--- config.mk ---
export PLATFORM = asap7
export DESIGN_NAME = row_packer
export DESIGN_NICKNAME = d
export VERILOG_FILES = /design/src/rtl/cnn_pkg.sv /design/src/rtl/row_packer.sv
export SDC_FILE = /design/constraint.sdc
export NUM_CORES = 1
export LEC_CHECK = 0
export BUFFER_PORTS_ARGS = -buffer_cell BUFx2_ASAP7_75t_R
export CORE_ASPECT_RATIO = 0.8
export CORE_MARGIN = 1.5
export CORE_UTILIZATION = 50
export CORNER = TC
export DETAILED_ROUTE_END_ITERATION = 12
export GPL_TIMING_DRIVEN = 0
export PLACE_DENSITY = 0.82
export SLEW_MARGIN = 30
export SYNTH_ARGS = -nofsm -noshare
export SYNTH_HDL_FRONTEND = slang
export SYNTH_SLANG_ARGS = --single-unit
export TNS_END_PERCENT = 1
--- constraint.sdc ---
# times in ps, capacitances in fF
create_clock -name clk -period 1030 [get_ports clk]
set_input_delay 0 -clock clk [delete_from_list [all_inputs] [get_ports clk]]
set_output_delay 0 -clock clk [all_outputs]
set_load 1 [all_outputs]
--- src/rtl/cnn_pkg.sv ---
// ---------------------------------------------------------------------------
// cnn_pkg
//   Shared definitions for the CNN datapath front end (row_packer and
//   input_array): default lane count, word width and the packer state type.
// ---------------------------------------------------------------------------
package cnn_pkg;

   localparam int CNN_LANES = 32;
   localparam int CNN_DW    = 16;

   typedef enum logic [2:0] {
      PK_IDLE  = 3'd0,
      PK_FILL  = 3'd1,
      PK_PUSH  = 3'd2,
      PK_DRAIN = 3'd3,
      PK_DONE  = 3'd4
   } pk_state_e;

   // Counter width for an index range of n values, never narrower than 1 bit.
   function automatic int cnt_width(input int n);
      return (n > 1) ? $clog2(n) : 1;
   endfunction

endpackage

--- src/rtl/row_packer.sv ---
// ---------------------------------------------------------------------------
// row_packer
//   Collects a serial word stream into rows of LANES words and presents each
//   full row in parallel to input_array, then flushes the array skew with
//   LANES-1 all-zero rows before reporting the tile finished.
//
// Ports
//   clk       sole clock, rising edge
//   nrst      synchronous reset, active high
//   start     one-cycle tile request, honoured only in IDLE
//   num_rows  rows in the tile, latched with start
//   s_data    serial word stream
//   s_valid   s_data valid
//   s_ready   a beat transfers when s_valid && s_ready
//   data_out  packed row (lane k = k-th accepted word of the row)
//   fifo_en   data_out valid this cycle
//   busy      high outside IDLE
//   done      one-cycle pulse at the end of the tile (after drain)
//
// State table
//   state | meaning
//   IDLE  | waiting for start, stream not accepted
//   FILL  | accepting words into the row register, lane 0 first
//   PUSH  | one cycle presenting the full row, row counter advances
//   DRAIN | LANES-1 cycles of zero rows flushing the array skew
//   DONE  | one-cycle done pulse, returns to IDLE
// ---------------------------------------------------------------------------
module row_packer
   import cnn_pkg::*;
#(
   parameter int LANES = CNN_LANES,
   parameter int DW    = CNN_DW,
   parameter int RW    = 6
) (
   input  logic          clk,
   input  logic          nrst,
   input  logic          start,
   input  logic [RW-1:0] num_rows,
   input  logic [DW-1:0] s_data,
   input  logic          s_valid,
   output logic          s_ready,
   output logic [DW-1:0] data_out [LANES-1:0],
   output logic          fifo_en,
   output logic          busy,
   output logic          done
);

   localparam int WCW = cnt_width(LANES);

   pk_state_e     r_state;
   logic [WCW-1:0] r_word_cnt;
   logic [RW-1:0]  r_row_cnt;
   logic [RW-1:0]  r_num_rows;
   logic [WCW-1:0] r_drain_cnt;
   logic [DW-1:0]  r_row      [LANES-1:0];
   logic [DW-1:0]  r_data_out [LANES-1:0];
   logic           r_s_ready;
   logic           r_fifo_en;
   logic           r_busy;
   logic           r_done;

   pk_state_e     w_state_nxt;
   logic [WCW-1:0] w_word_cnt_nxt;
   logic [RW-1:0]  w_row_cnt_nxt;
   logic [RW-1:0]  w_num_rows_nxt;
   logic [WCW-1:0] w_drain_cnt_nxt;
   logic [DW-1:0]  w_row_nxt      [LANES-1:0];
   logic [DW-1:0]  w_data_out_nxt [LANES-1:0];
   logic           w_s_ready_nxt;
   logic           w_fifo_en_nxt;
   logic           w_busy_nxt;
   logic           w_done_nxt;
   logic           w_beat;
   logic           w_last_word;
   logic [RW-1:0]  w_row_cnt_inc;

   // s_ready is high exactly while in FILL, so the state alone qualifies a beat.
   assign w_beat        = (r_state == PK_FILL) && s_valid;
   assign w_last_word   = (r_word_cnt == WCW'(LANES - 1));
   assign w_row_cnt_inc = r_row_cnt + RW'(1);

   always_comb begin
      w_state_nxt     = r_state;
      w_word_cnt_nxt  = r_word_cnt;
      w_row_cnt_nxt   = r_row_cnt;
      w_num_rows_nxt  = r_num_rows;
      w_drain_cnt_nxt = r_drain_cnt;
      w_row_nxt       = r_row;

      case (r_state)
         PK_IDLE: begin
            if (start) begin
               w_num_rows_nxt = num_rows;
               w_word_cnt_nxt = '0;
               w_row_cnt_nxt  = '0;
               w_state_nxt    = (num_rows == '0) ? PK_DONE : PK_FILL;
            end
         end

         PK_FILL: begin
            if (w_beat) begin
               for (int i = 0; i < LANES; i++) begin
                  if (r_word_cnt == WCW'(i)) begin
                     w_row_nxt[i] = s_data;
                  end
               end
               if (w_last_word) begin
                  w_word_cnt_nxt = '0;
                  w_state_nxt    = PK_PUSH;
               end else begin
                  w_word_cnt_nxt = r_word_cnt + WCW'(1);
               end
            end
         end

         PK_PUSH: begin
            w_row_cnt_nxt = w_row_cnt_inc;
            if (w_row_cnt_inc == r_num_rows) begin
               // Down-counter reaches zero on the last of LANES-1 drain cycles.
               w_drain_cnt_nxt = WCW'(LANES - 2);
               w_state_nxt     = PK_DRAIN;
            end else begin
               w_word_cnt_nxt = '0;
               w_state_nxt    = PK_FILL;
            end
         end

         PK_DRAIN: begin
            if (r_drain_cnt == '0) begin
               w_state_nxt = PK_DONE;
            end else begin
               w_drain_cnt_nxt = r_drain_cnt - WCW'(1);
            end
         end

         PK_DONE: begin
            w_state_nxt = PK_IDLE;
         end

         default: begin
            w_state_nxt = PK_IDLE;
         end
      endcase

      // Outputs are registered, so they are decoded from the next state.
      w_s_ready_nxt = (w_state_nxt == PK_FILL);
      w_fifo_en_nxt = (w_state_nxt == PK_PUSH) || (w_state_nxt == PK_DRAIN);
      w_busy_nxt    = (w_state_nxt != PK_IDLE);
      w_done_nxt    = (w_state_nxt == PK_DONE);

      w_data_out_nxt = r_data_out;
      if (w_state_nxt == PK_PUSH) begin
         // Includes the word landing on the final lane in this same cycle.
         w_data_out_nxt = w_row_nxt;
      end else if (w_state_nxt == PK_DRAIN) begin
         for (int i = 0; i < LANES; i++) begin
            w_data_out_nxt[i] = '0;
         end
      end
   end

   always_ff @(posedge clk) begin
      if (nrst) begin
         r_state     <= PK_IDLE;
         r_word_cnt  <= '0;
         r_row_cnt   <= '0;
         r_num_rows  <= '0;
         r_drain_cnt <= '0;
         r_s_ready   <= 1'b0;
         r_fifo_en   <= 1'b0;
         r_busy      <= 1'b0;
         r_done      <= 1'b0;
         for (int i = 0; i < LANES; i++) begin
            r_row[i]      <= '0;
            r_data_out[i] <= '0;
         end
      end else begin
         r_state     <= w_state_nxt;
         r_word_cnt  <= w_word_cnt_nxt;
         r_row_cnt   <= w_row_cnt_nxt;
         r_num_rows  <= w_num_rows_nxt;
         r_drain_cnt <= w_drain_cnt_nxt;
         r_s_ready   <= w_s_ready_nxt;
         r_fifo_en   <= w_fifo_en_nxt;
         r_busy      <= w_busy_nxt;
         r_done      <= w_done_nxt;
         r_row       <= w_row_nxt;
         r_data_out  <= w_data_out_nxt;
      end
   end

   assign s_ready  = r_s_ready;
   assign fifo_en  = r_fifo_en;
   assign busy     = r_busy;
   assign done     = r_done;
   assign data_out = r_data_out;

endmodule

=== After elaboration in Yosys (flattened, before gate mapping) ===
Cells that the tools add are included.
Widths: inputs -> output; s select.

* Register bits: 1053
* Bits in latches: 0
* Memory bits (writable): 0
* Memory bits (read-only): 0
* Input bits: 26
* Output and inout bits: 516
* Word-level logic and storage cells: 188
* Memories: 0

* Add/sub/neg operators: 3
* $mul: 0
* Div/mod/pow operators: 0
* Order comparisons: 0
* Equality and inequality tests: 44
* Shift-type cells: 0
* Mux-type cells: 53
* Bitwise operators: 0
* Reduce and logical (&&, ||, !) cells: 15

{| class="wikitable"
|+ Operators by type and width
! cell !! count
|-
| $mux 512 || 4
|-
| $mux 16 || 32
|-
| $eq 5x5->1 const B || 16
|-
| $eq 5x4->1 const B || 8
|-
| $mux 5 || 6
|-
| $eq 5x3->1 const B || 4
|-
| $mux 3 || 5
|-
| $pmux 5 s3 || 1
|-
| $eq 3x2->1 const B || 4
|-
| $pmux 3 s4 || 1
|-
| $pmux 6 s2 || 1
|-
| $eq 5x2->1 const B || 2
|-
| $logic_not 5->1 || 2
|-
| $ne 2x2->1 const B || 5
|-
| $pmux 5 s2 || 1
|-
| $add 6x1->6 const B || 1
|-
| $eq 3x1->1 const B || 2
|-
| $eq 6x6->1 || 1
|-
| $logic_not 6->1 || 1
|-
| $mux 6 || 1
|-
| $reduce_bool 2->1 || 3
|-
| $reduce_bool 3->1 || 2
|-
| $add 5x1->5 const B || 1
|-
| $eq 5x1->1 const B || 1
|-
| 9 further kinds || 10
|}

=== Longest topological paths before layout ===
Gate-level depths: netlist of run 1.

* Word-level depth: 7
* Gate-level depth with buffers: 11
* Depth with buffers taken out: 6

=== Worst setup path after synthesis of run 1 ===
No wires, ideal clock.

* Path kind: register to register
* Start point: register r_row_cnt[1]
* End point: register r_data_out, in the netlist data_out[94]
* Setup time: 7.8 ps
* Data arrival time: 343.4 ps
* Data required time: 1022.2 ps
* Setup slack: 678.7 ps
* Stages on the path, launching flop included: 10
* Path buffers: 3
* Period minus slack after synthesis: 351.3 ps
* Path through: DFFHQNx1 OR4x1 XNOR2x1 OR5x1 OAI21x1 OR3x2 BUFx12f BUFx12f BUFx12f OAI22x1

* Cells in the longest elaborated chain, start to end: 6
* Elaborated cells on any way between the ends: 8
* Classes of those cells: 1 x add/sub; 3 x eq/ne; 3 x mux; 1 x reduce/logical

{| class="wikitable"
|+ Ends and longest elaborated chain
! what !! line !! text
|-
| from (decl) || row_packer.sv:52 || <nowiki>logic [RW-1:0] r_row_cnt;</nowiki>
|-
| from (signal assigned) || row_packer.sv:180 || <nowiki>r_row_cnt <= w_row_cnt_nxt;</nowiki>
|-
| $add 6x1->6 * || row_packer.sv:80 || <nowiki>assign w_row_cnt_inc = r_row_cnt + RW'(1);</nowiki>
|-
| $eq 6x6->1 * || row_packer.sv:118 || <nowiki>if (w_row_cnt_inc == r_num_rows) begin</nowiki>
|-
| $mux 2 * || row_packer.sv:118 ||
|-
| $pmux 3 s4 * || row_packer.sv:90 || <nowiki>case (r_state)</nowiki>
|-
| $eq 3x2->1, on equally long branches || row_packer.sv:152, row_packer.sv:155 ||
|-
| $mux 512 / $reduce_bool 2->1 (equally long branches) || n/a ||
|-
| to (signal assigned) || row_packer.sv:188 || <nowiki>r_data_out <= w_data_out_nxt;</nowiki>
|-
| to (decl) || row_packer.sv:56 || <nowiki>logic [DW-1:0] r_data_out [LANES-1:0];</nowiki>
|}

Every way passes the cells marked *; elsewhere a longest branch is shown, timed or not.
A chain may end at the register's enable or synchronous reset.

=== Final worst setup path of run 1 ===
* Start point: register r_state[0]
* End point: register r_data_out, in the netlist data_out[46]

* Cells in the longest elaborated chain, start to end: 6
* Elaborated cells on any way between the ends: 16
* Classes of those cells: 5 x eq/ne; 8 x mux; 3 x reduce/logical

{| class="wikitable"
|+ Ends and longest elaborated chain
! what !! line !! text
|-
| from (decl) || row_packer.sv:50 || <nowiki>pk_state_e r_state;</nowiki>
|-
| from (signal assigned) || row_packer.sv:178 || <nowiki>r_state <= w_state_nxt;</nowiki>
|-
| $eq 3x1->1 || row_packer.sv:78, row_packer.sv:90 ||
|-
| $logic_and 1x1->1 || row_packer.sv:78 || <nowiki>assign w_beat = (r_state == PK_FILL) && s_valid;</nowiki>
|-
| $mux 3 || row_packer.sv:101 || <nowiki>if (w_beat) begin</nowiki>
|-
| $pmux 3 s4 || row_packer.sv:90 ||
|-
| $eq 3x2->1, on equally long branches || row_packer.sv:152, row_packer.sv:155 ||
|-
| $mux 512 / $reduce_bool 2->1 (equally long branches) || n/a ||
|}

Several ways; a longest one is shown, not always the timed one.

==> flow_metrics.py, run 1 <==
metrics = {
    "logic_synthesis": {
        "synth_area_sq_um": 582,
        "yosysMostFrequentCell": "DFFHQNx1",
        "synthTopCellsByCount": "DFFHQNx1 (1035), NOR2x1 (620), INVx1 (531)",
        "async_reset_ff_share_pct": 0,
        "synth_fp_nets": 4107,
        "synth_area_leaders": "DFFHQNx1 (52%), OAI22x1 (9.6%), NOR2x1 (9.3%)",
        "yosysSeqAreaShare_pct": 51.9,
        "yosysTopAreaCell": "DFFHQNx1",
        "synthFlopType": "DFFHQNx1",
        "synth.top_cell.area_share_pct": 51.9,
        "ys_ff_latch": 1035,
        "synth.distinct_cells": 31,
        "synth_warnings": 1,
        "avgSynthCellArea_sq_um": 0.143,
        "syn_inst": 4081,
    },
    "place": {
        "place_inst": 4903,
        "place.gp.congestion": 0.583,
        "io_buffers": 541,
        "hpwlAfterDp_microns": 10900,
    },
    "clocking": {
        "cts-root-buf": "BUFx8",
        "ctsResizeCount": 0,
        "cts.sink_count": 1035,
        "htreeDepth": 2,
        "cts_made_buffers": 52,
        "path_clk_slew_ps": 20,
        "clockBufferDepth": 3,
        "cts_tree": "built",
        "clock_latency_ps": 111,
    },
    "pwr": {
        "power.leakage_uw": 0.655,
        "comb_power_share_pct": 4.5,
        "p_per_area_nw_per_um2": 3240,
        "power_switching_uw": 490,
        "switching_share_pct": 22.8,
        "pwr-share-clk_pct": 40.1,
        "peakVddDrop_v": 0.00240,
        "internal-power_uw": 1660,
        "power_uw": 2150,
        "pwr-share-seq_pct": 55.4,
    },
    "hold_path": {
        "min_from": "s_data[1]",
        "hold_path_class": "primary input to flip-flop",
        "holdPathStages": 6,
        "whs_endpoint": "r_row[49]",
    },
    "floorplan": {
        "fp.dieH_microns": 33.5,
        "design.core.area_sq_um": 1150,
        "die_w_microns": 41.1,
        "fp.dieArea_sq_um": 1380,
        "start_util_pct": 50.5,
        "ioPinCount": 542,
        "rows": 112,
    },
    "setup_path": {
        "crit_arrival_ps": 539,
        "critPathKind": "flip-flop to flip-flop",
        "r2r_slack_ps": 576,
        "r2r-start": "r_state[0]",
        "crit_path_max_fanout": 10,
        "startpoint_type": "flip-flop",
        "cp.required_ps": 1115,
        "critPathCaptureType": "flip-flop",
        "r2r_end": "data_out[46]",
        "reg2regPathDepth": 8,
    },
    "sta": {
        "maxSlewViolCount": 0,
        "rsz0062_at_grt": "no",
        "clock.fmax_mhz": 2200,
        "finalCritPeriodShare_pct": 44.0,
        "final.setup_skew_ps": 14.2,
        "slew_headroom_pct": 65.9,
        "hold_viol": 0,
        "setup_tns_ps": 0,
        "min_period_ps": 454,
        "setup_viol": 0,
        "worst_pin_slew_ps": 109,
    },
    "finish": {
        "antennaDiodeCount": 0,
        "fin_cells": 5136,
        "multi_input_area_sq_um": 214,
        "regArea_sq_um": 302,
        "syn_to_final_growth_pct": 14.0,
        "nFillCells": 5442,
        "drive_gt1_share_pct": 31.9,
        "final_net_count": 4838,
    },
    "run": {
        "max_cap_viol_count": 0,
    },
    "status": {
        "status": "complete, no violations",
    },
    "routing": {
        "vias": 40300,
        "firstDrtPassIters": 4,
        "wire_per_inst_microns": 2.97,
        "wl_microns": 15300,
        "ant_nets": 0,
        "drc": 0,
        "vias_per_cell": 7.84,
        "drtIter0Drc": 1018,
    },
    "global_route": {
        "grt_max_degree": 28,
        "gr-usage-all-layers_pct": 12.7,
        "gr-total-overflow": 0,
        "grt_pass1_vias": 35300,
        "grt_pass1_wl_microns": 21800,
    },
}
[stage by stage]
stage	utilization, %	worst slack [ps]	hold WS (ps)	cell area, sq um
detailed placement	54.6	589	37.9	629
floorplan	-	679	19.4	582
CTS	57.5	577	0.340	663
global route	57.5	562	4.55	663
finish	57.5	576	10.9	663
global placement	54.6	589	37.5	629
[cells in the final DEF, fill, tap and decap left out, types with 2 or more instances in the layout]
cell type	Yosys	layout
AND2x2	12	12
AND3x1	17	17
AND4x1	5	5
AND5x1	2	2
AO21x1	233	233
AO32x1	129	129
AOI21x1	9	9
BUFx10	0	9
BUFx12f	41	41
BUFx16f	0	49
BUFx2	353	1034
BUFx24	0	3
BUFx3	45	45
BUFx4f	3	12
BUFx6f	11	11
BUFx8	0	5
DFFHQNx1	1035	1035
INVx1	531	531
INVx2	2	2
INVx3	0	9
INVx6	0	3
NAND2x1	294	294
NOR2x1	620	620
OA211x2	118	118
OA21x2	174	174
OAI21x1	5	5
OAI22x1	385	385
OR2x2	5	5
OR3x1	16	16
OR3x2	2	2
OR4x1	17	17
OR5x1	4	4
XNOR2x1	2	2
XNOR2x2	6	6
XOR2x2	3	3
[layer usage]
| layer | vias up | wire length, microns | share of wire, % | global-route usage, % |
|---|---|---|---|---|
| M1 | 14700 | - | - | - |
| M5 | 0 | 475 | 3.1 | 2.15 |
| M6 | 0 | 0 | 0 | 0 |
| M7 | - | 0 | 0 | 0 |
| M4 | 525 | 1660 | 11 | 3.64 |
| M3 | 2913 | 7570 | 50 | 27.1 |
| M2 | 22200 | 5550 | 36 | 28.9 |
[final cells by class]
cell class	count	area share [%]
Timing Repair Buffer	677	7.44
Multi-Input combinational cell	2060	32.3
Clock inverter	18	0.409
Buffer	453	6.39
Clock buffer	79	3.18
Tap cell	281	1.24
Inverter	533	3.52
Sequential cell	1035	45.5
[what timing repair did]
| item | CTS | global route |
|---|---|---|
| setup buffers | 0 | 0 |
| hold buffers | 136 | 0 |
| setup endpoints to repair | 0 | 0 |
| hold endpoints to repair | 643 | 0 |
[cell families after synthesis]
group	synth area share [%]
AOI/OAI and AO/OA	21.4
xor gates and xnor gates	0.308
buffers and inverters	11.3
DFF	51.9
and+or+nand+nor	15.1
[worst max path at each step]
stage | from | end | slack [ps] | cells past startpoint
4_1_cts | r_state[0] | data_out[46] | 577 | 8
6_report | r_state[0] | data_out[46] | 576 | 8
5_1_grt | r_state[0] | data_out[46] | 562 | 8
3_3_place_gp | r_state[0] | data_out[46] | 589 | 8
2_1_floorplan | r_row_cnt[1] | data_out[94] | 679 | 9
3_5_place_dp | r_state[0] | data_out[46] | 589 | 8
[power by group through the flow]
| stage | combinational [uW] | sequential [uW] | clock, uW |
|---|---|---|---|
| after floorplan | 66.7 | 1240 | 0 |
| after global placement | 88.2 | 1240 | 0 |
| after detailed placement | 88.5 | 1240 | 0 |
| after CTS | 95.7 | 1190 | 862 |
| after global routing | 99.4 | 1190 | 893 |
| final | 96.9 | 1190 | 861 |
[sequential cells by signal (all words and copies together) (netlist names), 3 cells and up]
register     flops
data_out       512
r_row          496
r_num_rows       6
r_row_cnt        6
r_drain_cnt      5
r_word_cnt       5
r_state          3
[worst max-delay path, stage by stage (launching register included)]
cell and delay, ps:
DFFHQNx1 73, INVx1 33, AND5x1 59, AND4x1 37, BUFx2 44, NAND2x1 36
BUFx2 53, BUFx2 55, OAI22x1 22
(Power assumes the default switching activity.)
==> run 2: changes to the inputs <==
==> constraint.sdc (replaced) <==
# times in ps, capacitances in fF
create_clock -name clk -period 460 [get_ports clk]
set_input_delay 0 -clock clk [delete_from_list [all_inputs] [get_ports clk]]
set_output_delay 0 -clock clk [all_outputs]
set_load 1 [all_outputs]
==> run 2 against run 1 <==
Fmax rose by 1.2%. Routed wire length barely moved. Die area did not move. Cell count did not move. Final area barely moved. Clock-buffer cell count did not move. Flip-flop and latch count did not move. Total power rose by 120%. Non-clock buffer count did not move. Clock power rose by 120%. Critical path depth did not move. Largest cell class unchanged. Highest routed layer is now M6.
==> flow_metrics.py, run 2 (synthesis results as in run 1) <==
metrics = {
    "finish": {
        "syn_to_final_growth_pct": 14.0,
        "fin_cells": 5136,
        "nFillCells": 5441,
        "antennaDiodeCount": 0,
        "drive_gt1_share_pct": 31.9,
        "final_cell_mix": "DFFHQNx1 (1035), BUFx2 (1029), NOR2x1 (620), INVx1 (531), OAI22x1 (385)",
        "final_net_count": 4838,
        "final_common_cell": "DFFHQNx1",
        "finalInstanceArea_sq_um": 663,
        "largest_reg_flops": 512,
    },
    "sta": {
        "maxSlewViolCount": 0,
        "rsz0062_at_grt": "no",
        "clock.fmax_mhz": 2230,
        "slew_headroom_pct": 66.0,
        "setup_tns_ps": 0,
        "worst_pin_slew_ps": 109,
        "min_period_ps": 448,
        "final.setup_skew_ps": 14.1,
        "setup_viol": 0,
        "hold_viol": 0,
        "finalCritPeriodShare_pct": 97.4,
    },
    "global_route": {
        "grt.m2_usage_pct": 28.9,
        "grt_pass1_wl_microns": 21800,
        "busiest_layer": "M2",
        "gr-usage-all-layers_pct": 12.7,
        "grt_pass1_vias": 35300,
        "gr-total-overflow": 0,
        "grt_use_m4_pct": 3.64,
        "use_m3_pct": 27.1,
        "grt_max_degree": 28,
    },
    "place": {
        "place.gp.congestion": 0.583,
        "place_inst": 4903,
        "post_dp_cell_area_sq_um": 629,
        "io_buffers": 541,
        "hpwlAfterDp_microns": 10900,
    },
    "floorplan": {
        "start_util_pct": 50.5,
        "die_w_microns": 41.1,
        "ioPinCount": 542,
        "design.core.area_sq_um": 1150,
        "rows": 112,
        "fp.dieH_microns": 33.5,
        "fp.dieArea_sq_um": 1380,
    },
    "clocking": {
        "htreeDepth": 2,
        "clock_latency_ps": 110,
        "cts_setup_buffers": 0,
        "cts-root-buf": "BUFx8",
        "cts.sink_count": 1035,
        "cts_tree": "built",
        "cts_made_buffers": 52,
        "clockBufferDepth": 3,
        "path_clk_slew_ps": 21,
    },
    "pwr": {
        "comb_power_share_pct": 4.5,
        "power_switching_uw": 1100,
        "p_per_area_nw_per_um2": 7250,
        "internal-power_uw": 3710,
        "pwr-share-clk_pct": 40.1,
        "switching_share_pct": 22.8,
        "peakVddDrop_v": 0.00538,
        "power.leakage_uw": 0.655,
        "pwr-share-seq_pct": 55.4,
    },
    "setup_path": {
        "cp.required_ps": 546,
        "r2r_slack_ps": 12,
        "r2r-start": "r_state[0]",
        "cp-startpoint": "r_state[0]",
        "r2r_end": "data_out[484]",
        "reg2regPathDepth": 8,
        "crit_path_end": "data_out[484]",
        "critPathCaptureType": "flip-flop",
        "crit_path_max_fanout": 10,
        "startpoint_type": "flip-flop",
        "critPathKind": "flip-flop to flip-flop",
        "crit_arrival_ps": 534,
    },
    "hold_path": {
        "hold_path_class": "primary input to flip-flop",
    },
    "routing": {
        "wl_microns": 15300,
        "wire_per_inst_microns": 2.97,
        "route.m4.wl_microns": 1620,
        "drc": 0,
        "routedLengthm2_microns": 5590,
        "wl_m3_microns": 7560,
        "firstDrtPassIters": 4,
        "drtIter0Drc": 979,
        "vias_per_cell": 7.84,
        "vias": 40300,
        "ant_nets": 0,
    },
    "run": {
        "max_cap_viol_count": 0,
    },
    "status": {
        "status": "complete, no violations",
    },
}
## run 2: cell count changes in the layout (fill, tap and decap cells not counted)
cell   previous run  this run
BUFx3            45        50
BUFx2          1034      1029
## run 2: layout make-up
type	count	area, sq um	area share (%)
plain buffers	453	42.5	6.40
clock buffers	79	21.1	3.18
clock inverters	18	2.71	0.409
inverters	533	23.3	3.52
multi-input cells	2060	214	32.3
flip-flops and latches	1035	302	45.5
well taps	281	8.19	1.24
repair buffers	677	49.4	7.44
## run 2: layer usage
metal / share of wire (%) / vias up
M3: 50 / 2810
M5: 3.1 / 2
M6: 0.020 / 0
M1: - / 14700
M2: 37 / 22200
M4: 11 / 528
M7: 0 / -
## run 2: worst min-delay path by stage
stage,from,endpoint,slack [ps],cells after the start
after detailed placement,num_rows[3],r_num_rows[3],38,2
after floorplan,num_rows[0],r_num_rows[0],19,1
after global routing,num_rows[1],r_num_rows[1],5,7
after global placement,num_rows[3],r_num_rows[3],37,2
final,s_data[1],r_row[369],12,6
after CTS,s_data[1],r_row[49],0.3,6
## run 2: per-stage QoR
step           power, uW  utilization [%]  worst slack, ps  hold slack [ps]
2_1_floorplan       2920                -              109             19.4
3_3_place_gp        2970             54.6             19.0             37.5
3_5_place_dp        2970             54.6             18.8             37.9
4_1_cts             4820             57.5             7.08            0.340
5_1_grt             4880             57.5            0.665             4.55
6_report            4810             57.5             12.0             11.7
## run 2: power groups by stage
| stage | logic [uW] | registers (uW) | clock network (uW) |
|---|---|---|---|
| 3_3_place_gp | 197 | 2770 | 0 |
| 6_report | 216 | 2670 | 1930 |
| 2_1_floorplan | 149 | 2770 | 0 |
| 5_1_grt | 222 | 2660 | 2000 |
| 3_5_place_dp | 198 | 2770 | 0 |
| 4_1_cts | 214 | 2670 | 1930 |
## run 2: critical path, cell delays in order, from the launching register on
cell and delay, ps:
DFFHQNx1 74, INVx1 33, AND5x1 59, AND4x1 37, BUFx2 43, NAND2x1 36
BUFx2 51, BUFx2 51, OAI22x1 23
## run 2: timing repair
| item | CTS | global route |
|---|---|---|
| endpoints found under the hold margin | 643 | 0 |
| hold buffers | 136 | 0 |
| gates resized for setup | 0 | 5 |
| setup endpoints to repair | 0 | 40 |
==> run 3: changes to the inputs <==
--- a/config.mk
+++ b/config.mk
@@ -5,6 +5,7 @@
 export SDC_FILE = /design/constraint.sdc
 export NUM_CORES = 1
 export LEC_CHECK = 0
+export ABC_AREA = 1
 export BUFFER_PORTS_ARGS = -buffer_cell BUFx2_ASAP7_75t_R
 export CORE_ASPECT_RATIO = 0.8
 export CORE_MARGIN = 1.5
@@ -12,7 +13,7 @@
 export CORNER = TC
 export DETAILED_ROUTE_END_ITERATION = 12
 export GPL_TIMING_DRIVEN = 0
-export PLACE_DENSITY = 0.82
+export PLACE_DENSITY = 0.81
 export SLEW_MARGIN = 30
 export SYNTH_ARGS = -nofsm -noshare
 export SYNTH_HDL_FRONTEND = slang
==> run 3 against run 2 <==
Fmax up 4.0%. Clock power about the same. Area after synthesis up 10%. Clock-buffer cell count grew 7. Synthesized cell count increased by 15%. Combinational power grew 4%. Via count increased by 6.6%. Global-route usage fell by 0.31 points. Critical endpoint is now data_out[419]. Largest power group unchanged.
==> flow_metrics.py, run 3 <==
metrics = {
    "routing": {
        "vias_per_cell": 7.46,
        "vias": 42900,
        "drc": 0,
        "wire_per_inst_microns": 2.81,
        "drtIter0Drc": 735,
        "firstDrtPassIters": 4,
        "wl_microns": 16100,
        "ant_nets": 0,
    },
    "finish": {
        "antennaDiodeCount": 0,
        "syn_to_final_growth_pct": 12.6,
        "final_cell_mix": "NAND2x1 (1067), DFFHQNx1 (1035), BUFx2 (931), INVx1 (543), AOI21x1 (521)",
        "largest_reg_flops": 512,
        "drive_gt1_share_pct": 31.5,
        "final_net_count": 5441,
        "fin_cells": 5753,
        "final_common_cell": "NAND2x1",
    },
    "global_route": {
        "grt_max_degree": 26,
        "grt_pass1_vias": 38200,
        "gr-total-overflow": 0,
        "gr-usage-all-layers_pct": 12.4,
        "grt_pass1_wl_microns": 23300,
    },
    "logic_synthesis": {
        "synth_fp_nets": 4707,
        "yosysMostFrequentCell": "NAND2x1",
        "ys_ff_latch": 1035,
        "yosysTopAreaCell": "DFFHQNx1",
        "synth_area_sq_um": 642,
        "avgSynthCellArea_sq_um": 0.137,
        "syn_inst": 4681,
        "async_reset_ff_share_pct": 0,
        "synthTopCellsByCount": "NAND2x1 (1067), DFFHQNx1 (1035), INVx1 (544)",
        "synth_warnings": 1,
        "synth_area_leaders": "DFFHQNx1 (47%), NAND2x1 (15%), AOI21x1 (9.5%)",
        "synthFlopType": "DFFHQNx1",
        "yosysSeqAreaShare_pct": 47.0,
        "synth.top_cell.area_share_pct": 47.0,
        "synth.distinct_cells": 31,
    },
    "pwr": {
        "power.leakage_uw": 0.768,
        "p_per_area_nw_per_um2": 6660,
        "peakVddDrop_v": 0.00324,
    },
    "sta": {
        "hold_viol": 0,
        "finalCritPeriodShare_pct": 93.6,
        "slew_headroom_pct": 67.2,
        "rsz0062_at_grt": "no",
        "setup_viol": 0,
        "min_period_ps": 431,
        "clock.fmax_mhz": 2320,
        "worst_pin_slew_ps": 105,
        "setup_tns_ps": 0,
        "final.setup_skew_ps": 12.8,
        "maxSlewViolCount": 0,
    },
    "clocking": {
        "clock_latency_ps": 111,
        "clockBufferDepth": 3,
        "path_clk_slew_ps": 17,
        "cts-root-buf": "BUFx8",
        "cts_made_buffers": 53,
        "cts_setup_buffers": 0,
        "htreeDepth": 2,
        "cts_tree": "built",
        "cts.sink_count": 1035,
    },
    "hold_path": {
        "holdPathStages": 4,
        "whs_endpoint": "r_state[0]",
        "hold_path_class": "primary input to flip-flop",
        "min_from": "nrst",
    },
    "floorplan": {
        "design.core.area_sq_um": 1270,
        "fp.dieH_microns": 35.0,
        "start_util_pct": 50.3,
        "fp.dieArea_sq_um": 1510,
        "rows": 118,
        "die_w_microns": 43.1,
        "ioPinCount": 542,
    },
    "setup_path": {
        "crit_path_max_fanout": 10,
        "slowest_delay_ps": 71,
        "cp.required_ps": 547,
        "r2r-start": "r_state[2]",
        "critPathKind": "flip-flop to flip-flop",
        "crit_slowest_cell": "DFFHQNx1",
        "critPathCaptureType": "flip-flop",
        "r2r_end": "data_out[419]",
        "r2r_slack_ps": 29,
        "startpoint_type": "flip-flop",
        "crit_chain": "NAND2x2, NOR2x1, AND3x1, BUFx3, NAND2x1, NAND2x1, AOI21x1, INVx3, BUFx12f, BUFx12f, OAI21x1",
        "reg2regPathDepth": 11,
        "crit_arrival_ps": 518,
    },
    "place": {
        "place.gp.congestion": 0.611,
        "place_inst": 5517,
        "io_buffers": 540,
        "hpwlAfterDp_microns": 11800,
    },
    "run": {
        "max_cap_viol_count": 0,
    },
    "status": {
        "status": "complete, no violations",
    },
}
run 3: cell count changes after synthesis, moves of 34 or more:
cell and delta:
NAND2x1 +773, NOR2x1 -600, AOI21x1 +512, OAI21x1 +505, OAI22x1 -385, OA21x2 +332
AO21x1 -225, AO32x1 -127, BUFx2 -114, OA211x2 -114, BUFx3 +34
run 3: per-layer routing:
| metal | share of wire, % | wire (microns) | up-vias | track usage [%] |
|---|---|---|---|---|
| M1 | - | - | 16200 | - |
| M2 | 37 | 5980 | 23600 | 28.1 |
| M3 | 50 | 8050 | 2497 | 26.3 |
| M4 | 9.1 | 1470 | 570 | 3.21 |
| M5 | 4.0 | 644 | 2 | 2.82 |
| M6 | 0.012 | 2 | 0 | 0 |
| M7 | 0 | 0 | - | 0 |
run 3: timing repair:
item	in CTS	in global routing
endpoints found under the hold margin	958	0
gates resized for setup	0	1
setup endpoints to repair	0	9
hold buffers	139	0
run 3: how the worst max path moves through the flow:
| stage | start | endpoint | cells after the start |
|---|---|---|---|
| after global placement | r_state[2] | data_out[166] | 10 |
| after floorplan | r_state[2] | data_out[10] | 10 |
| final | r_state[2] | data_out[419] | 11 |
| after CTS | r_state[2] | data_out[191] | 10 |
| after global routing | r_state[2] | data_out[456] | 11 |
| after detailed placement | r_state[2] | data_out[166] | 10 |
run 3: report_power, final:
group          switching (uW)  leakage [uW]  internal [uW]  total [uW]
clock network             941        0.0338            964        1910
logic                     159         0.508           65.1         225
registers                6.80         0.226           2680        2690
run 3: area by class of cell:
class                      count  area, sq um
buffer                       376         37.6
timing repair buffer         679         49.5
multi-input combinational   2723          278
clock inverter                11         1.76
inverter                     547         24.0
sequential                  1035          302
fill                        6057          552
tap                          296         8.63
clock buffer                  86         21.1
run 3: per-stage QoR:
| stage | utilization [%] | hold WS [ps] | worst slack [ps] | total power (uW) | instance area (sq um) |
|---|---|---|---|---|---|
| finish | 56.7 | 4.36 | 29.3 | 4810 | 723 |
| global route | 56.7 | 4.39 | 17.6 | 4890 | 723 |
| CTS | 56.7 | 0.0833 | 16.8 | 4820 | 723 |
| detailed placement | 54.1 | 29.0 | 19.6 | 2990 | 690 |
| global placement | 54.1 | 28.7 | 20.7 | 2990 | 690 |
| floorplan | - | 10.8 | 123 | 2940 | 642 |
run 3: worst max-delay path, delay by kind of cell, from the launching register on:
family	cells	cell delay, ps
AOI/OAI and AO/OA	2	39
and+or+nand+nor	5	137
DFF	1	71
buffers and inverters	4	129
run 3: cell families (layout without fill, tap and decap cells):
logic type	count (synthesis)	count (layout)	synth area share, %
compound gates	1554	1554	27.1
xor+xnor	11	11	0.279
buf+inv	923	1699	9.60
flops	1035	1035	47.0
simple gates	1158	1158	16.0
